The PDK used here is ASAP7 with modified .lib files: the timing, capacitance and power values were changed, while the .lef, .gds and wire RC files are unchanged. All results below are for the modified .lib, and differ from what the original PDK gives.

File: src/rtl/dlx_isa_pkg.sv
`default_nettype none
// +----------------------------------------------------------------------+
// | Package : dlx_isa_pkg                                                |
// | Brief   : DLX instruction formats, opcodes, function codes, field    |
// |           bit positions and legality helpers shared by the encoder   |
// |           and the control decoder.                                   |
// | Rev     : 1.0  initial release                                       |
// +----------------------------------------------------------------------+
package dlx_isa_pkg;

  // Instruction format carried alongside a field bundle
  typedef enum logic [1:0] {
    FMT_R   = 2'd0,
    FMT_I   = 2'd1,
    FMT_J   = 2'd2,
    FMT_BAD = 2'd3
  } fmt_e;

  // Field widths and bit positions (LSB of each field)
  localparam int REG_W      = 5;
  localparam int OPC_W      = 6;
  localparam int OPC_LSB    = 26;
  localparam int R_RS2_LSB  = 21;
  localparam int R_RS1_LSB  = 16;
  localparam int R_RD_LSB   = 11;
  localparam int R_FN_W     = 11;
  localparam int I_RS1_LSB  = 21;
  localparam int I_RD_LSB   = 16;
  localparam int I_IMM_W    = 16;
  localparam int J_TGT_W    = 26;

  // Primary opcodes
  localparam logic [5:0] OP_SPECIAL = 6'd0;
  localparam logic [5:0] OP_J       = 6'd2;
  localparam logic [5:0] OP_JAL     = 6'd3;
  localparam logic [5:0] OP_BEQZ    = 6'd4;
  localparam logic [5:0] OP_BNEZ    = 6'd5;
  localparam logic [5:0] OP_ADDI    = 6'd8;
  localparam logic [5:0] OP_LW      = 6'd35;
  localparam logic [5:0] OP_SW      = 6'd43;

  // R-format function codes
  localparam logic [10:0] FN_SLL = 11'd4;
  localparam logic [10:0] FN_NOP = 11'd21;
  localparam logic [10:0] FN_ADD = 11'd32;
  localparam logic [10:0] FN_SUB = 11'd34;
  localparam logic [10:0] FN_AND = 11'd36;
  localparam logic [10:0] FN_OR  = 11'd37;

  // Function codes the datapath implements
  function automatic logic fn_legal(input logic [10:0] fn);
    case (fn) inside
      11'd4, 11'd6, 11'd7, 11'd14, 11'd21, 11'd22,
      [11'd32:11'd38], [11'd40:11'd45], 11'd52, 11'd53: fn_legal = 1'b1;
      default:                                          fn_legal = 1'b0;
    endcase
  endfunction

  // I-format opcodes the datapath implements
  function automatic logic iop_legal(input logic [5:0] op);
    case (op) inside
      6'd4, 6'd5, [6'd8:6'd15], 6'd20, [6'd22:6'd29],
      6'd32, 6'd33, [6'd35:6'd37], 6'd40, 6'd41, 6'd43: iop_legal = 1'b1;
      default:                                         iop_legal = 1'b0;
    endcase
  endfunction

endpackage
`default_nettype wire

File: src/rtl/dlx_field_pack.sv
`default_nettype none
// +----------------------------------------------------------------------+
// | Module : dlx_field_pack                                              |
// | Brief  : Combinational packer turning decoded fields into a 32-bit   |
// |          DLX word, plus a legality flag. Legality checking is only   |
// |          built when DLX_ENCODER_CHECK_EN is defined.                 |
// | Rev    : 1.0  initial release                                        |
// +----------------------------------------------------------------------+
module dlx_field_pack
  import dlx_isa_pkg::*;
(
  input  logic [1:0]  fmt,
  input  logic [10:0] op,
  input  logic [4:0]  rd,
  input  logic [4:0]  rs1,
  input  logic [4:0]  rs2,
  input  logic [25:0] imm,
  output logic [31:0] word,
  output logic        legal
);

  // Field packing: exact inverse of the control decoder's slicing
  always_comb begin
    word = '0;
    case (fmt)
      FMT_R:   word = {OP_SPECIAL, rs2, rs1, rd, op};
      FMT_I:   word = {op[OPC_W-1:0], rs1, rd, imm[I_IMM_W-1:0]};
      FMT_J:   word = {op[OPC_W-1:0], imm};
      default: word = '0;
    endcase
  end

`ifdef DLX_ENCODER_CHECK_EN
  // Reject illegal formats, unimplemented codes and oversized I immediates
  always_comb begin
    legal = 1'b0;
    case (fmt)
      FMT_R:   legal = fn_legal(op);
      FMT_I:   legal = iop_legal(op[OPC_W-1:0]) && (imm[25:I_IMM_W] == '0);
      FMT_J:   legal = (op[OPC_W-1:0] == OP_J) || (op[OPC_W-1:0] == OP_JAL);
      default: legal = 1'b0;
    endcase
  end
`else
  // Unchecked build: nothing is dropped; an illegal format packs as a zero word
  always_comb begin
    legal = 1'b1;
  end
`endif

endmodule
`default_nettype wire

File: src/rtl/dlx_instr_encoder.sv
`default_nettype none
// +----------------------------------------------------------------------+
// | Module : dlx_instr_encoder                                           |
// | Brief  : Streaming DLX instruction encoder and instruction-memory    |
// |          loader. Accepts field bundles over valid/ready, packs them  |
// |          and writes them to consecutive word addresses through a     |
// |          one-entry output register.                                  |
// | Config : DLX_ENCODER_CHECK_EN enables bundle legality checking.      |
// | Rev    : 1.0  initial release                                        |
// +----------------------------------------------------------------------+
module dlx_instr_encoder
  import dlx_isa_pkg::*;
#(
  parameter int ADDR_W = 10
) (
  input  logic              clk,
  input  logic              reset,
  input  logic              start,
  input  logic [ADDR_W-1:0] base_addr,
  input  logic              in_valid,
  output logic              in_ready,
  input  logic [1:0]        in_fmt,
  input  logic [10:0]       in_op,
  input  logic [4:0]        in_rd,
  input  logic [4:0]        in_rs1,
  input  logic [4:0]        in_rs2,
  input  logic [25:0]       in_imm,
  input  logic              in_last,
  output logic              imem_we,
  input  logic              imem_ready,
  output logic [ADDR_W-1:0] imem_addr,
  output logic [31:0]       imem_wdata,
  output logic              busy,
  output logic              done,
  output logic [ADDR_W:0]   word_count,
  output logic              err
);

  typedef enum logic [1:0] {
    ST_IDLE  = 2'd0,
    ST_RUN   = 2'd1,
    ST_DRAIN = 2'd2
  } state_e;

  state_e            state_q, state_d;
  logic              full_q, full_d;
  logic [ADDR_W-1:0] addr_q, addr_d;
  logic [31:0]       wdata_q, wdata_d;
  logic [ADDR_W:0]   count_q, count_d;
  logic              done_q, done_d;
  logic              err_q, err_d;

  logic [31:0]       pk_word;
  logic              pk_legal;
  logic              accept;
  logic              write;

  dlx_field_pack u_pack (
    .fmt   (in_fmt),
    .op    (in_op),
    .rd    (in_rd),
    .rs1   (in_rs1),
    .rs2   (in_rs2),
    .imm   (in_imm),
    .word  (pk_word),
    .legal (pk_legal)
  );

  // Handshakes: a write frees the output register in the same cycle it can refill
  always_comb begin
    in_ready = (state_q == ST_RUN) && (!full_q || imem_ready);
    accept   = in_valid && in_ready;
    write    = full_q && imem_ready;
  end

  // Next-state logic for the FSM, output register and counters
  always_comb begin
    state_d = state_q;
    full_d  = full_q;
    addr_d  = addr_q;
    wdata_d = wdata_q;
    count_d = count_q;
    done_d  = 1'b0;
    err_d   = 1'b0;

    if (write) begin
      full_d  = 1'b0;
      addr_d  = addr_q + 1'b1;
      count_d = count_q + 1'b1;
    end

    case (state_q)
      ST_IDLE: begin
        if (start) begin
          state_d = ST_RUN;
          addr_d  = base_addr;
          count_d = '0;
          full_d  = 1'b0;
        end
      end
      ST_RUN: begin
        if (accept) begin
          if (pk_legal) begin
            full_d  = 1'b1;
            wdata_d = pk_word;
          end else begin
            err_d = 1'b1;
          end
          if (in_last) begin
            state_d = ST_DRAIN;
          end
        end
      end
      ST_DRAIN: begin
        // Finish on the cycle the last word leaves so done follows the write directly
        if (!full_q || write) begin
          done_d  = 1'b1;
          state_d = ST_IDLE;
        end
      end
      default: state_d = ST_IDLE;
    endcase
  end

  // State registers; reset discards any pending word
  always_ff @(posedge clk or posedge reset) begin
    if (reset) begin
      state_q <= ST_IDLE;
      full_q  <= 1'b0;
      addr_q  <= '0;
      wdata_q <= '0;
      count_q <= '0;
      done_q  <= 1'b0;
      err_q   <= 1'b0;
    end else begin
      state_q <= state_d;
      full_q  <= full_d;
      addr_q  <= addr_d;
      wdata_q <= wdata_d;
      count_q <= count_d;
      done_q  <= done_d;
      err_q   <= err_d;
    end
  end

  // Registered outputs
  always_comb begin
    imem_we    = full_q;
    imem_addr  = addr_q;
    imem_wdata = wdata_q;
    busy       = (state_q == ST_RUN) || (state_q == ST_DRAIN);
    done       = done_q;
    word_count = count_q;
    err        = err_q;
  end

endmodule
`default_nettype wire
File: config.mk
export PLATFORM = asap7
export DESIGN_NAME = dlx_instr_encoder
export DESIGN_NICKNAME = d
export VERILOG_FILES = /design/src/rtl/dlx_isa_pkg.sv /design/src/rtl/dlx_field_pack.sv /design/src/rtl/dlx_instr_encoder.sv
export SDC_FILE = /design/constraint.sdc
export NUM_CORES = 1
export LEC_CHECK = 0
export BUFFER_PORTS_ARGS = -buffer_cell BUFx2_ASAP7_75t_R
export CELL_PAD_IN_SITES_DETAIL_PLACEMENT = 2
export CELL_PAD_IN_SITES_GLOBAL_PLACEMENT = 2
export CORE_MARGIN = 2
export CORE_UTILIZATION = 30
export CORNER = TC
export DETAILED_ROUTE_END_ITERATION = 10
export HOLD_SLACK_MARGIN = 5.0
export PLACE_DENSITY_LB_ADDON = 0.1
export SYNTH_ARGS = -nofsm -noshare
export SYNTH_HDL_FRONTEND = slang
export SYNTH_HIERARCHICAL = 1
export SYNTH_MINIMUM_KEEP_SIZE = 0
export SYNTH_SLANG_ARGS = --single-unit
export TC_NLDM_LIB_FILES = /design/modified/asap7sc7p5t_AO_RVT_TT_nldm_211120.lib /design/modified/asap7sc7p5t_INVBUF_RVT_TT_nldm_220122.lib /design/modified/asap7sc7p5t_OA_RVT_TT_nldm_211120.lib /design/modified/asap7sc7p5t_SIMPLE_RVT_TT_nldm_211120.lib /design/modified/asap7sc7p5t_SEQ_RVT_TT_nldm_220123.lib
File: constraint.sdc
# times in ps, capacitances in fF
create_clock -name clk -period 410 [get_ports clk]
set_input_delay 20.5 -clock clk [delete_from_list [all_inputs] [get_ports clk]]
set_output_delay 20.5 -clock clk [all_outputs]
set_load 5 [all_outputs]
File: asap7_excerpts/config.mk
# Excerpt of asap7/config.mk
# The design's config.mk overrides what is set with ?=.
export DONT_USE_CELLS          = *x1p*_ASAP7* *xp*_ASAP7*
export DONT_USE_CELLS          += SDF* ICG*
export MIN_ROUTING_LAYER       ?= M2
export MIN_CLK_ROUTING_LAYER   ?= M4
export MAX_ROUTING_LAYER       ?= M7
File: asap7_excerpts/tech.lef
# Excerpt of asap7/lef/asap7_tech_1x_201209.lef
LAYER M1
  TYPE ROUTING ;
  DIRECTION VERTICAL ;
  PITCH 0.036 ;
  WIDTH 0.018 ;
END M1
LAYER M2
  TYPE ROUTING ;
  DIRECTION HORIZONTAL ;
  WIDTH 0.018 ;
  PITCH 0.045 0.036 ;
END M2
LAYER M3
  TYPE ROUTING ;
  DIRECTION VERTICAL ;
  PITCH 0.036 ;
  WIDTH 0.018 ;
END M3
LAYER M4
  TYPE ROUTING ;
  DIRECTION HORIZONTAL ;
  PITCH 0.048 ;
  WIDTH 0.024 ;
END M4
LAYER M5
  TYPE ROUTING ;
  DIRECTION VERTICAL ;
  PITCH 0.048 ;
  WIDTH 0.024 ;
END M5
LAYER M6
  TYPE ROUTING ;
  DIRECTION HORIZONTAL ;
  PITCH 0.064 ;
  WIDTH 0.032 ;
END M6
LAYER M7
  TYPE ROUTING ;
  DIRECTION VERTICAL ;
  PITCH 0.064 ;
  WIDTH 0.032 ;
  TYPE ROUTING ;
  DIRECTION VERTICAL ;
END M7
# Excerpt of asap7/lef/asap7sc7p5t_28_R_1x_220121a.lef
SITE asap7sc7p5t
  CLASS CORE ;
  SIZE 0.054 BY 0.270 ;
END asap7sc7p5t
File: asap7_excerpts/setRC.tcl
# Excerpt of asap7/setRC.tcl
# kohm/um and fF/um, for estimates until the routed wires are extracted.
set_layer_rc -layer M2 -resistance 4.62311E-02 -capacitance 1.84542E-01
set_layer_rc -layer M3 -resistance 3.63251E-02 -capacitance 1.53955E-01
set_layer_rc -layer M4 -resistance 2.03083E-02 -capacitance 1.89434E-01
set_layer_rc -layer M5 -resistance 1.93005E-02 -capacitance 1.71593E-01
set_layer_rc -layer M6 -resistance 1.18619E-02 -capacitance 1.76146E-01
set_layer_rc -layer M7 -resistance 1.25311E-02 -capacitance 1.47030E-01
set_wire_rc -signal -resistance 3.23151E-02 -capacitance 1.73323E-01
set_wire_rc -clock -resistance 5.13971E-02 -capacitance 1.44549E-01
File: asap7_excerpts/modified/cells.lib
/* modified .lib: these are not the original PDK's values */
/* An excerpt, not the whole library; the values are the modified ones that the flow read. Cells:
   for some kinds of gate, the type with the most total area after synthesis (run 1). It also covers
   part of the worst setup path after layout (run 1). Delay tables are given for some arcs of that
   path, cut to the rows and columns near its slews and loads. Where several tables fit an arc's
   edges, the slowest sets its delay; tables that set no delay on this path are left out. Further
   tables are examples, with their first few index points only. All files have the units and
   conditions of the first. Other cells, attributes and tables are omitted. */
/* /design/modified/asap7sc7p5t_AO_RVT_TT_nldm_211120.lib (modified) */
library (asap7sc7p5t_AO_RVT_TT_nldm_211120) {
  delay_model : table_lookup;
  capacitive_load_unit (1,ff);
  leakage_power_unit : "1pW";
  time_unit : "1ps";
  voltage_unit : "1V";
  input_threshold_pct_fall : 50;
  input_threshold_pct_rise : 50;
  nom_voltage : 0.7;
  output_threshold_pct_fall : 50;
  output_threshold_pct_rise : 50;
  slew_lower_threshold_pct_fall : 10;
  slew_lower_threshold_pct_rise : 10;
  slew_upper_threshold_pct_fall : 90;
  slew_upper_threshold_pct_rise : 90;
  lu_table_template (delay_template_7x7_x1) {
    variable_1 : input_net_transition;
    variable_2 : total_output_net_capacitance;
  }
  cell (AO22x2_ASAP7_75t_R) {
    area : 0.1458;
    leakage_power () {
      value : 159.557;
    }
    pin (Y) {
      direction : output;
      function : "(A1 * A2) + (B1 * B2)";
      max_capacitance : 92.16;
      timing () {
        related_pin : "A1";
        timing_sense : positive_unate;
        timing_type : combinational;
        cell_rise (delay_template_7x7_x1) {
          index_1 ("5, 10, 20");
          index_2 ("1.44, 2.88, 5.76");
          values ( \
            "26.4228, 30.9724, 38.742", \
            "27.8397, 32.3853, 40.1543", \
            "30.6575, 35.1963, 42.9654" \
          );
        }
      }
    }
    pin (A1) {
      direction : input;
      capacitance : 0.591825;
    }
    pin (A2) {
      direction : input;
      capacitance : 0.648066;
    }
    pin (B1) {
      direction : input;
      capacitance : 0.633486;
    }
    pin (B2) {
      direction : input;
      capacitance : 0.678474;
    }
  }
}
/* /design/modified/asap7sc7p5t_INVBUF_RVT_TT_nldm_220122.lib (modified) */
library (asap7sc7p5t_INVBUF_RVT_TT_nldm_211120) {
  lu_table_template (delay_template_7x7_x1) {
    variable_1 : input_net_transition;
    variable_2 : total_output_net_capacitance;
  }
  cell (BUFx2_ASAP7_75t_R) {
    area : 0.0729;
    leakage_power () {
      value : 65.4845;
    }
    pin (Y) {
      direction : output;
      function : "A";
      max_capacitance : 92.16;
      timing () {
        related_pin : "A";
        timing_sense : positive_unate;
        timing_type : combinational;
        cell_rise (delay_template_7x7_x1) {
          index_1 ("5, 10");
          index_2 ("1.44, 2.88, 5.76");
          values ( \
            "18.853, 22.5442, 29.1957", \
            "20.832, 24.4456, 31.219" \
          );
        }
      }
    }
    pin (A) {
      direction : input;
      capacitance : 0.635792;
    }
  }
  cell (INVx1_ASAP7_75t_R) {
    area : 0.04374;
    leakage_power () {
      value : 26.091;
    }
    pin (Y) {
      direction : output;
      function : "!A";
      max_capacitance : 46.08;
      timing () {
        related_pin : "A";
        timing_sense : negative_unate;
        timing_type : combinational;
        cell_rise (delay_template_7x7_x1) {
          index_1 ("5, 10");
          index_2 ("0.72, 1.44");
          values ( \
            "10.0844, 14.3682", \
            "12.7011, 16.9592" \
          );
        }
      }
    }
    pin (A) {
      direction : input;
      capacitance : 0.557935;
    }
  }
}
/* /design/modified/asap7sc7p5t_OA_RVT_TT_nldm_211120.lib (modified) */
library (asap7sc7p5t_OA_RVT_TT_nldm_211120) {
  lu_table_template (delay_template_7x7_x1) {
    variable_1 : input_net_transition;
    variable_2 : total_output_net_capacitance;
  }
  power_lut_template (power_template_7x7_x1) {
    variable_1 : input_transition_time;
    variable_2 : total_output_net_capacitance;
  }
  cell (OA211x2_ASAP7_75t_R) {
    area : 0.11664;
    pin (Y) {
      direction : output;
      function : "(A1 * B * C) + (A2 * B * C)";
      max_capacitance : 92.16;
      timing () {
        related_pin : "B";
        timing_sense : positive_unate;
        timing_type : combinational;
        when : "(A1 * A2 * C)";
        cell_fall (delay_template_7x7_x1) {
          index_1 ("10, 20, 40, 80");
          index_2 ("1.44, 2.88, 5.76");
          values ( \
            "48.9911, 54.3679, 62.8668", \
            "53.3806, 58.7315, 67.288", \
            "63.478, 68.7581, 77.3823", \
            "82.0046, 87.4311, 96.0194" \
          );
        }
      }
    }
    pin (A1) {
      direction : input;
      capacitance : 0.614996;
    }
    pin (A2) {
      direction : input;
      capacitance : 0.651304;
    }
    pin (B) {
      direction : input;
      capacitance : 0.496203;
    }
    pin (C) {
      direction : input;
      capacitance : 0.509612;
    }
  }
  cell (OA21x2_ASAP7_75t_R) {
    area : 0.10206;
    leakage_power () {
      value : 88.911;
    }
    pin (Y) {
      direction : output;
      function : "(A1 * B) + (A2 * B)";
      max_capacitance : 92.16;
      internal_power () {
        related_pin : "B";
        when : "(!A1 * A2)";
        rise_power (power_template_7x7_x1) {
          index_1 ("5, 10, 20");
          index_2 ("1.44, 2.88");
          values ( \
            "0.308938, 0.323867", \
            "0.302351, 0.316831", \
            "0.294908, 0.301612" \
          );
        }
      }
    }
    pin (A1) {
      direction : input;
      capacitance : 0.698902;
    }
    pin (A2) {
      direction : input;
      capacitance : 0.736963;
    }
    pin (B) {
      direction : input;
      capacitance : 0.721544;
    }
  }
}
/* /design/modified/asap7sc7p5t_SIMPLE_RVT_TT_nldm_211120.lib (modified) */
library (asap7sc7p5t_SIMPLE_RVT_TT_nldm_211120) {
  lu_table_template (delay_template_7x7_x1) {
    variable_1 : input_net_transition;
    variable_2 : total_output_net_capacitance;
  }
  power_lut_template (power_template_7x7_x1) {
    variable_1 : input_transition_time;
    variable_2 : total_output_net_capacitance;
  }
  cell (AND2x2_ASAP7_75t_R) {
    area : 0.08748;
    leakage_power () {
      value : 127.318;
    }
    pin (Y) {
      direction : output;
      function : "(A * B)";
      max_capacitance : 92.16;
      timing () {
        related_pin : "A";
        timing_sense : positive_unate;
        timing_type : combinational;
        cell_rise (delay_template_7x7_x1) {
          index_1 ("5, 10");
          index_2 ("1.44, 2.88");
          values ( \
            "19.033, 22.5426", \
            "20.2194, 23.7184" \
          );
        }
      }
      internal_power () {
        related_pin : "B";
        rise_power (power_template_7x7_x1) {
          index_1 ("5, 10, 20");
          index_2 ("1.44, 2.88");
          values ( \
            "0.329182, 0.344085", \
            "0.322824, 0.337563", \
            "0.311371, 0.319925" \
          );
        }
      }
    }
    pin (A) {
      direction : input;
      capacitance : 0.570325;
    }
    pin (B) {
      direction : input;
      capacitance : 0.62106;
    }
  }
  cell (NAND2x1_ASAP7_75t_R) {
    area : 0.08748;
    leakage_power () {
      value : 67.5143;
    }
    pin (Y) {
      direction : output;
      function : "(!A) + (!B)";
      max_capacitance : 46.08;
      timing () {
        related_pin : "A";
        timing_sense : negative_unate;
        timing_type : combinational;
        cell_rise (delay_template_7x7_x1) {
          index_1 ("5, 10");
          index_2 ("0.72, 1.44");
          values ( \
            "13.3865, 17.2103", \
            "15.5993, 19.5487" \
          );
        }
      }
    }
    pin (A) {
      direction : input;
      capacitance : 1.30704;
    }
    pin (B) {
      direction : input;
      capacitance : 1.30724;
    }
  }
  cell (NOR2x1_ASAP7_75t_R) {
    area : 0.08748;
    leakage_power () {
      value : 48.4171;
    }
    pin (Y) {
      direction : output;
      function : "(!A * !B)";
      max_capacitance : 46.08;
      timing () {
        related_pin : "A";
        timing_sense : negative_unate;
        timing_type : combinational;
        cell_rise (delay_template_7x7_x1) {
          index_1 ("5, 10, 20");
          index_2 ("0.72, 1.44");
          values ( \
            "13.1046, 17.066", \
            "15.2276, 19.2204", \
            "18.5984, 23.0413" \
          );
        }
      }
    }
    pin (A) {
      direction : input;
      capacitance : 1.1015;
    }
    pin (B) {
      direction : input;
      capacitance : 1.1189;
    }
  }
  cell (OR3x1_ASAP7_75t_R) {
    area : 0.08748;
    leakage_power () {
      value : 98.7865;
    }
    pin (Y) {
      direction : output;
      function : "(A) + (B) + (C)";
      max_capacitance : 46.08;
    }
    pin (A) {
      direction : input;
      capacitance : 0.715726;
    }
    pin (B) {
      direction : input;
      capacitance : 0.669205;
    }
    pin (C) {
      direction : input;
      capacitance : 0.669551;
    }
  }
  cell (OR4x1_ASAP7_75t_R) {
    area : 0.10206;
    pin (Y) {
      direction : output;
      function : "(A) + (B) + (C) + (D)";
      max_capacitance : 46.08;
      timing () {
        related_pin : "C";
        timing_sense : positive_unate;
        timing_type : combinational;
        cell_fall (delay_template_7x7_x1) {
          index_1 ("40, 80");
          index_2 ("0.72, 1.44");
          values ( \
            "73.7914, 80.7967", \
            "84.1161, 91.4342" \
          );
        }
      }
      timing () {
        related_pin : "D";
        timing_sense : positive_unate;
        timing_type : combinational;
        cell_fall (delay_template_7x7_x1) {
          index_1 ("40, 80, 160");
          index_2 ("1.44, 2.88");
          values ( \
            "80.8888, 92.1786", \
            "89.5303, 101.268", \
            "101.886, 114.068" \
          );
        }
      }
    }
    pin (A) {
      direction : input;
      capacitance : 0.721372;
    }
    pin (B) {
      direction : input;
      capacitance : 0.667745;
    }
    pin (C) {
      direction : input;
      capacitance : 0.66281;
    }
    pin (D) {
      direction : input;
      capacitance : 0.686351;
    }
  }
  cell (OR4x2_ASAP7_75t_R) {
    area : 0.11664;
    pin (Y) {
      direction : output;
      function : "(A) + (B) + (C) + (D)";
      max_capacitance : 92.16;
      timing () {
        related_pin : "A";
        timing_sense : positive_unate;
        timing_type : combinational;
        cell_fall (delay_template_7x7_x1) {
          index_1 ("20, 40");
          index_2 ("1.44, 2.88, 5.76, 11.52");
          values ( \
            "75.1084, 83.2009, 95.9459, 116.598", \
            "84.7052, 92.795, 105.487, 126.154" \
          );
        }
      }
    }
    pin (A) {
      direction : input;
      capacitance : 0.719045;
    }
    pin (B) {
      direction : input;
      capacitance : 0.667408;
    }
    pin (C) {
      direction : input;
      capacitance : 0.663472;
    }
    pin (D) {
      direction : input;
      capacitance : 0.684543;
    }
  }
  cell (TIEHIx1_ASAP7_75t_R) {
    area : 0.04374;
    leakage_power () {
      value : 0.429648;
    }
    pin (H) {
      direction : output;
      function : "1";
    }
  }
  cell (XNOR2x2_ASAP7_75t_R) {
    area : 0.16038;
    leakage_power () {
      value : 113.538;
    }
    pin (Y) {
      direction : output;
      function : "(A * B) + (!A * !B)";
      max_capacitance : 92.16;
      timing () {
        related_pin : "A";
        timing_sense : positive_unate;
        timing_type : combinational;
        when : "B";
        cell_rise (delay_template_7x7_x1) {
          index_1 ("5, 10, 20");
          index_2 ("1.44, 2.88");
          values ( \
            "30.1645, 35.2553", \
            "31.755, 36.845", \
            "34.8517, 39.9249" \
          );
        }
      }
    }
    pin (A) {
      direction : input;
      capacitance : 1.29363;
    }
    pin (B) {
      direction : input;
      capacitance : 1.25066;
    }
  }
}
/* /design/modified/asap7sc7p5t_SEQ_RVT_TT_nldm_220123.lib (modified) */
library (asap7sc7p5t_SEQ_RVT_TT_nldm_220123) {
  lu_table_template (delay_template_7x7) {
    variable_1 : input_net_transition;
    variable_2 : total_output_net_capacitance;
  }
  power_lut_template (passive_power_template_7x1) {
    variable_1 : input_transition_time;
  }
  cell (DFFASRHQNx1_ASAP7_75t_R) {
    area : 0.37908;
    leakage_power () {
      value : 147.163;
    }
    pin (QN) {
      direction : output;
      function : "IQN";
      max_capacitance : 46.08;
      timing () {
        related_pin : "CLK";
        timing_sense : non_unate;
        timing_type : rising_edge;
        cell_fall (delay_template_7x7) {
          index_1 ("20, 40");
          index_2 ("1.44, 2.88");
          values ( \
            "82.8141, 94.7211", \
            "90.2353, 102.146" \
          );
        }
      }
    }
    pin (CLK) {
      direction : input;
      capacitance : 0.45827;
      internal_power () {
        when : "(!D * !RESETN * !SETN * !QN)";
        rise_power (passive_power_template_7x1) {
          index_1 ("5, 10, 20");
          values ( \
            "0.269684, 0.266749, 0.26182" \
          );
        }
      }
    }
    pin (D) {
      direction : input;
      capacitance : 0.556062;
    }
    pin (RESETN) {
      direction : input;
      capacitance : 0.732392;
    }
    pin (SETN) {
      direction : input;
      capacitance : 1.06866;
    }
    ff (IQN,IQNN) {
      clear : "!SETN";
      clocked_on : "CLK";
      next_state : "!D";
      preset : "!RESETN";
    }
  }
}
(results with the modified .lib)
* The excerpt's cells in the synthesized netlist (run 1)
Instances and area:
- DFFASRHQNx1 | count 58, area of all instances 21.987 um^2
- AND2x2 | count 40, area of all instances 3.499 um^2
- OA21x2 | count 34, area of all instances 3.470 um^2
- NAND2x1 | count 38, area of all instances 3.324 um^2
- AO22x2 | count 20, area of all instances 2.916 um^2
- INVx1 | count 66, area of all instances 2.887 um^2
- BUFx2 | count 18, area of all instances 1.312 um^2
- OR3x1 | count 9, area of all instances 0.787 um^2
- OR4x1 | count 7, area of all instances 0.714 um^2
- OA211x2 | count 6, area of all instances 0.700 um^2
- XNOR2x2 | count 4, area of all instances 0.642 um^2
- NOR2x1 | count 2, area of all instances 0.175 um^2
- OR4x2 | count 1, area of all instances 0.117 um^2
- TIEHIx1 | count 2, area of all instances 0.087 um^2
- other types (18) | count 85, area of all instances 10.191 um^2
- all cells | count 390, area of all instances 52.809 um^2

* Cell delays on the worst setup path of the routed design (run 1)
Loads are pin plus wire capacitance. Wire resistance can move a delay away from a plain table lookup.
Start of the path: kind flip-flop to flip-flop, clock arrival at the launching flip-flop 68.7 ps
Arc by arc:
- DFFASRHQNx1 | pins CLK->QN, edges rise->fall, wire delay to the input 0.0 ps, input slew 20.6 ps, fanout 3, load 2.34 fF, cell delay 90.4 ps, arrival at the output 159.1 ps
- OR4x1 | pins D->Y, edges fall->fall, wire delay to the input 0.2 ps, input slew 45.5 ps, fanout 2, load 1.73 fF, cell delay 84.3 ps, arrival at the output 243.6 ps
- OR4x2 | pins A->Y, edges fall->fall, wire delay to the input 0.1 ps, input slew 37.4 ps, fanout 5, load 3.94 fF, cell delay 96.0 ps, arrival at the output 339.7 ps
- OR4x1 | pins C->Y, edges fall->fall, wire delay to the input 0.4 ps, input slew 47.9 ps, fanout 1, load 0.66 fF, cell delay 75.2 ps, arrival at the output 415.4 ps
- OA211x2 | pins B->Y, edges fall->fall, wire delay to the input 0.1 ps, input slew 25.7 ps, fanout 1, load 0.64 fF, cell delay 53.3 ps, arrival at the output 468.7 ps
At the end point: arrival time 468.8 ps, data required time 474.0 ps, setup slack 5.2 ps

(results with the modified .lib)
==> out/summary.txt, run 1 <==
Initial DRC count - 53
IR drop worst, VDD - 0.00269 V
FF+latch count, synth - 58
Dpl cells - 663
Largest net degree at the start of global routing - 66
Result of the run - completed
Final Skew - 4.32 ps
Worst path slowest cell - OR4x2
Most frequent CP cell - OR4x1
Cts bufs inserted - 9
CTS sink count - 58
Synth cell types - 32
Post CTS Setup Buffer Count - 0
Leading cell type in the layout, fill and taps excluded - BUFx2
Hold path startpoint - base_addr[6]
Hpwl dp - 1150 um
Fin crit period - 405 ps
Post-synth ARST share - 1.00
DIE WIDTH - 17.3 um
Core area - 171 um^2
Reg power frac - 0.300
Synthesized area - 52.8 um^2
Clock share of power - 0.149
Post-Route WL - 1570 um
Pwr per Cell Area - 14,600 nW/um^2
First-pass GRT wire length - 2430 um
Crit path required time - 474 ps
Row cnt - 48
Cell depth of the worst setup path - 4
Tcrit/Tclk final - 0.987
Yosys warns - 33
Gr usage total - 0.0639
Int Pwr - 0.000647 W
Post-route DRC violation count - 0
Reg2reg path depth - 4
Synth Flop Type - DFFASRHQNx1
Die Span Y - 17.3 um
Fillers - 1,138
Most frequent cells in the layout - 183 x BUFx2, 67 x INVx1, 59 x TIEHIx1
Area delta synth->final - 36.9%
WP buf/inv - 0
RSZ-0062 raised after global routing - yes
Top cells by area, synth - DFFASRHQNx1 42%, AND2x2 6.6%, OA21x2 6.6%
Starting density of the core - 0.309
Worst hold path cell count - 3
Crit path DAT - 469 ps
Clk slew on worst S/H paths - 21 ps
Critical Path End Type - register
Num ports - 128
Final nets - 704
Crit-path max cell delay - 96 ps
Die area - 298 um^2
Cells after synthesis - 390
Vias in the first global route - 4,583
Global route overflow - 0
Lkg Pwr - 30.8 nW
Routed via count - 4,332
Pre-CTS WS - 7.06 ps
CTS Buffer Depth - 2
Largest area contributor in the synthesized netlist - DFFASRHQNx1
Final setup viols - 0
Max-cap violations - 0
Sequential element share of the synthesized area - 0.416
Cts repair resizes - 0
Later-pin clock latency in the skew report - 70 ps
# diodes - 0
Critical path origin - imem_addr[3]$_DFF_PP0_
Switching pwr - 0.000406 W
CTS tree - done
# port buffers - 127
Vias per cell - 5.89
Antenna-violating nets left - 0
Startpoint Class - register
Layout Utilization - 0.423
Mean Syn Cell Area - 0.135 um^2
H-tree depth - 3
Combinational fraction of design power - 0.551
TritonRoute pass-1 iters - 4
Worst R2R Start - imem_addr[3]$_DFF_PP0_
Worst-Margin Slew - 266 ps
Share of the synthesized area in the top cell type - 0.416
Final Hold Vio Count - 0
Max Clk Rate - 2.47 GHz
Final Max Slew Viols - 0
Sw frac - 0.385
Worst min path class - in2reg
Fin cells - 735
Critical path, cell by cell - OR4x1 -> OR4x2 -> OR4x1 -> OA211x2
WL/cell - 2.13 um
Final WS setup - 5.22 ps
CP top delay family - simple AND/OR/NAND/NOR gates
CTS root buffer - BUFx4
Gpl congestion - 0.553
Layout cell share with drive strength beyond 1 - 0.523
Critical-path maximum fanout - 5
Critical path class - reg2reg
Slew margin rel. - 0.170
## layer usage
metal | GRT usage | vias to the layer above | routed length [um] | part of all wire
M1 | - | 1713 | - | -
M2 | 0.119 | 2345 | 562 | 0.36
M3 | 0.129 | 200 | 752 | 0.48
M4 | 0.0364 | 74 | 164 | 0.10
M5 | 0.0285 | 0 | 86 | 0.055
M6 | 0 | 0 | 0 | 0
M7 | 0 | - | 0 | 0
## sequential cells by signal (all words and copies together), names as in the netlist
| name | cells |
|---|---|
| done | 1 |
| err | 1 |
| imem_addr | 10 |
| imem_wdata | 32 |
| imem_we | 1 |
| state_q | 2 |
| word_count | 11 |
## power groups by stage
stage          combinational, W  clock [W]  sequential, W
2_1_floorplan          0.000433          0       0.000312
3_3_place_gp           0.000570          0       0.000319
3_5_place_dp           0.000574          0       0.000321
4_1_cts                0.000586   0.000161       0.000316
5_1_grt                0.000605   0.000166       0.000321
6_report               0.000580   0.000157       0.000316
## timing repair
| action | 4_1_cts | 5_1_grt |
|---|---|---|
| hold buffers | 56 | 0 |
| endpoints found under the setup margin | 0 | 1 |
| hold endpoints to repair | 73 | 0 |
## worst reg2reg max path, stage by stage (launching register included)
cell and delay (ps):
DFFASRHQNx1 90, OR4x1 84, OR4x2 96, OR4x1 76
OA211x2 53
## through the flow
| stage | TNS, ps | hold WS (ps) | power, W | cell area, um^2 |
|---|---|---|---|---|
| floorplan | -5.70 | 27.5 | 0.000745 | 55.3 |
| global placement | 0 | 51.5 | 0.000889 | 66.4 |
| detailed placement | 0 | 50.7 | 0.000894 | 66.4 |
| CTS | 0 | 5.75 | 0.00106 | 72.3 |
| global route | -6.82 | 5.37 | 0.00109 | 72.3 |
| finish | 0 | 9.71 | 0.00105 | 72.3 |
## cells in the mapped netlist, drive strengths merged (6+ instances only)
master     instances
OA211              6
OR3                9
AND2              41
NAND2             38
BUF               25
OA21              34
AO31               6
OAI21              6
INV               67
OR4                8
DFFASRHQN         58
AO22              27
AO21              32
AND3              10
## path summary, 6_finish.rpt
check / endpoint / slack (ps)
max: imem_addr[6]$_DFF_PP0_ / 5
max in group asynchronous: word_count[0]$_DFF_PP0_ / 330
max reg2reg: imem_addr[6]$_DFF_PP0_ / 5
min in group asynchronous: imem_addr[7]$_DFF_PP0_ / 14
min: imem_addr[6]$_DFF_PP0_ / 10
min reg2reg: done$_DFF_PP0_ / 93
## layout make-up
class	instances	area (um^2)	area share
tie cells	59	2.58	0.0357
inverters	67	3.06	0.0423
clock inverters	2	0.0875	0.00121
clock buffers	14	1.74	0.0240
multi-input cells	238	25.0	0.346
repair buffers	201	15.0	0.208
flip-flops and latches	58	22.0	0.304
well taps	96	2.80	0.0387
## kinds of logic (layout without fill, tap and decap cells)
| group | count (synthesis) | after routing | share of synthesized area |
|---|---|---|---|
| AOI/OAI and AO/OA | 113 | 113 | 0.249 |
| and+or+nand+nor | 119 | 119 | 0.206 |
| buffers and inverters | 92 | 284 | 0.108 |
| other | 2 | 59 | 0.00166 |
| DFF | 58 | 58 | 0.416 |
| xor gates and xnor gates | 6 | 6 | 0.0185 |
Power figures use the tool's default switching activity.
==> inputs of run 2 (changes only) <==
--- a/config.mk
+++ b/config.mk
@@ -8,7 +8,7 @@
 export BUFFER_PORTS_ARGS = -buffer_cell BUFx2_ASAP7_75t_R
 export CELL_PAD_IN_SITES_DETAIL_PLACEMENT = 2
 export CELL_PAD_IN_SITES_GLOBAL_PLACEMENT = 2
-export CORE_MARGIN = 2
+export CORE_MARGIN = 1
 export CORE_UTILIZATION = 30
 export CORNER = TC
 export DETAILED_ROUTE_END_ITERATION = 10
(results with the modified .lib)
==> run 2 against run 1 <==
  * Via count grew 1.7%
  * Design area increased by 0.34%
  * Hold slack better by 0.23 ps
  * Cell count up 0.41%
  * Combinational power barely moved
  * Die area shrank 22%
  * Wire length shrank 7.8%
  * Flip-flop and latch count did not move
  * Non-clock buffer count up 3
  * Sequential power about the same
  * Global-route usage is 1.3 points higher
  * Critical path type unchanged
==> out/summary.txt, run 2 (synthesis gave the netlist of run 1 again) <==
Routed via count - 4,404 (+1.7%)
Startpoint Class - register
Die Span Y - 15.3 um (-12%)
Final Skew - 4.29 ps (-0.0338 ps)
Gpl congestion - 0.555 (+0.45%)
Post-Route WL - 1440 um (-7.8%)
Post-Route Setup TNS - 0 ps (unchanged)
Worst-Margin Slew - 189 ps (-76.7 ps)
Die area - 233 um^2 (-22%)
Global route overflow - 0 (unchanged)
H-tree depth - 3 (unchanged)
Slew margin rel. - 0.409 (+0.240)
Core area - 171 um^2 (+0.41%)
Tcrit/Tclk final - 0.997 (+0.00945)
Gr usage total - 0.0768 (+0.0129)
Final nets - 707 (+0.43%)
IR drop worst, VDD - 0.00257 V (-4.5%)
Final Max Slew Viols - 0 (unchanged)
WL/cell - 1.96 um (-8.2%)
Final Hold Vio Count - 0 (unchanged)
Final WS setup - 1.35 ps (-3.87 ps)
Fin area - 72.6 um^2 (+0.34%)
Fillers - 1,173 (+3.1%)
DIE WIDTH - 15.3 um (-12%)
Final setup viols - 0 (unchanged)
Cts bufs inserted - 9 (unchanged)
Max-cap violations - 0 (unchanged)
FF+latch area - 22.0 um^2 (unchanged)
Starting density of the core - 0.308 (-0.00126)
Area delta synth->final - 37.4%
Initial DRC count - 55 (+3.8%)
Max Clk Rate - 2.45 GHz (-0.95%)
R2r setup slk - 1 ps (-4 ps)
Pre-CTS WS - 7.16 ps (+0.0935 ps)
FF-to-FF End - imem_addr[6]$_DFF_PP0_
Fin crit period - 409 ps (+3.87 ps)
Fin cells - 738 (+0.41%)
M4 wire len - 111 um (-32%)
Leading cell type in the layout, fill and taps excluded - BUFx2
# port buffers - 127 (unchanged)
CTS root buffer - BUFx4
Worst Setup EP - imem_addr[6]$_DFF_PP0_
Later-pin clock latency in the skew report - 70 ps (about the same)
Critical path class - reg2reg
Crit path required time - 471 ps (-3 ps)
# diodes - 0 (unchanged)
Num ports - 128 (unchanged)
Critical Path End Type - register
Lkg Pwr - 31.0 nW (+0.68%)
Result of the run - completed
First-pass GRT wire length - 2260 um (-7.1%)
Clk slew on worst S/H paths - 22 ps (about the same)
M3 WL - 743 um (-1.2%)
TritonRoute pass-1 iters - 3 (-1)
Layout cell share with drive strength beyond 1 - 0.525 (+0.00223)
Vias per cell - 5.97 (+1.2%)
Vias in the first global route - 4,623 (+0.87%)
Worst min path class - in2reg
Critical-path maximum fanout - 4 (-1)
CTS sink count - 58 (unchanged)
Hpwl dp - 1050 um (-9.2%)
Largest net degree at the start of global routing - 43 (-35%)
Antenna-violating nets left - 0 (unchanged)
Crit path DAT - 470 ps (about the same)
Multi-input gate area - 25.0 um^2 (unchanged)
Largest register FFs - 32 (unchanged)
CTS tree - done
M2 Wirelength - 525 um (-6.6%)
Most frequent cells in the layout - 184 x BUFx2, 67 x INVx1, 59 x TIEHIx1
Row cnt - 48 (unchanged)
Dpl cells - 664 (+0.15%)
CTS Buffer Depth - 2 (unchanged)
Reg2reg path depth - 4 (unchanged)
Worst R2R Start - imem_addr[3]$_DFF_PP0_
Placed Area - 66.5 um^2 (+0.13%)
Pwr per Cell Area - 14,500 nW/um^2 (-0.51%)
Critical path origin - imem_addr[3]$_DFF_PP0_
RSZ-0062 raised after global routing - yes
Post-route DRC violation count - 0 (unchanged)
[run 2: worst min-delay path by stage]
| stage | start | to | depth (start not counted) |
|---|---|---|---|
| floorplan | in_last | state_q[1]$_DFFE_PP0P_ | 1 |
| global placement | base_addr[0] | imem_addr[0]$_DFF_PP0_ | 2 |
| detailed placement | base_addr[0] | imem_addr[0]$_DFF_PP0_ | 2 |
| CTS | base_addr[2] | imem_addr[2]$_DFF_PP0_ | 4 |
| global route | base_addr[2] | imem_addr[2]$_DFF_PP0_ | 4 |
| finish | base_addr[2] | imem_addr[2]$_DFF_PP0_ | 4 |
[run 2: routing by layer]
layer,global-route usage,vias to the layer above,part of all wire
M1,-,1718,-
M2,0.151,2433,0.36
M3,0.164,186,0.51
M4,0.0290,67,0.077
M5,0.0306,0,0.043
M6,0,0,0
M7,0,-,0
[run 2: area by class of cell]
cell class                 count  share of cell area
clock buffer                  14              0.0239
clock inverter                 2             0.00121
inverter                      67              0.0422
multi-input combinational    238               0.345
sequential                    58               0.303
tap                           96              0.0386
tie                           59              0.0356
timing repair buffer         204               0.211
[run 2: timing repair]
| action | CTS | global route |
|---|---|---|
| setup buffers | 0 | 1 |
| resized for setup | 0 | 0 |
| endpoints found under the hold margin | 86 | 1 |
| hold buffers | 56 | 1 |
| endpoints found under the setup margin | 0 | 1 |
[run 2: critical path, cell delays in order, from the launching register on]
cell,delay (ps)
DFFASRHQNx1,91
OR4x1,83
OR4x2,98
OR4x1,72
OA211x2,55
[run 2: per-stage QoR]
stage	total power (W)	util	hold slack (ps)
2_1_floorplan	0.000745	-	27.5
3_3_place_gp	0.000885	0.388	51.4
3_5_place_dp	0.000890	0.388	51.3
4_1_cts	0.00106	0.422	5.24
5_1_grt	0.00109	0.423	5.39
6_report	0.00105	0.423	9.94
[run 2: where the power goes]
| group | switching, W | total, W | internal [W] |
|---|---|---|---|
| Sequential | 0.0000606 | 0.000315 | 0.000255 |
| Clock | 0.0000627 | 0.000158 | 0.0000952 |
| Combinational | 0.000280 | 0.000577 | 0.000297 |
| Total | 0.000403 | 0.00105 | 0.000647 |
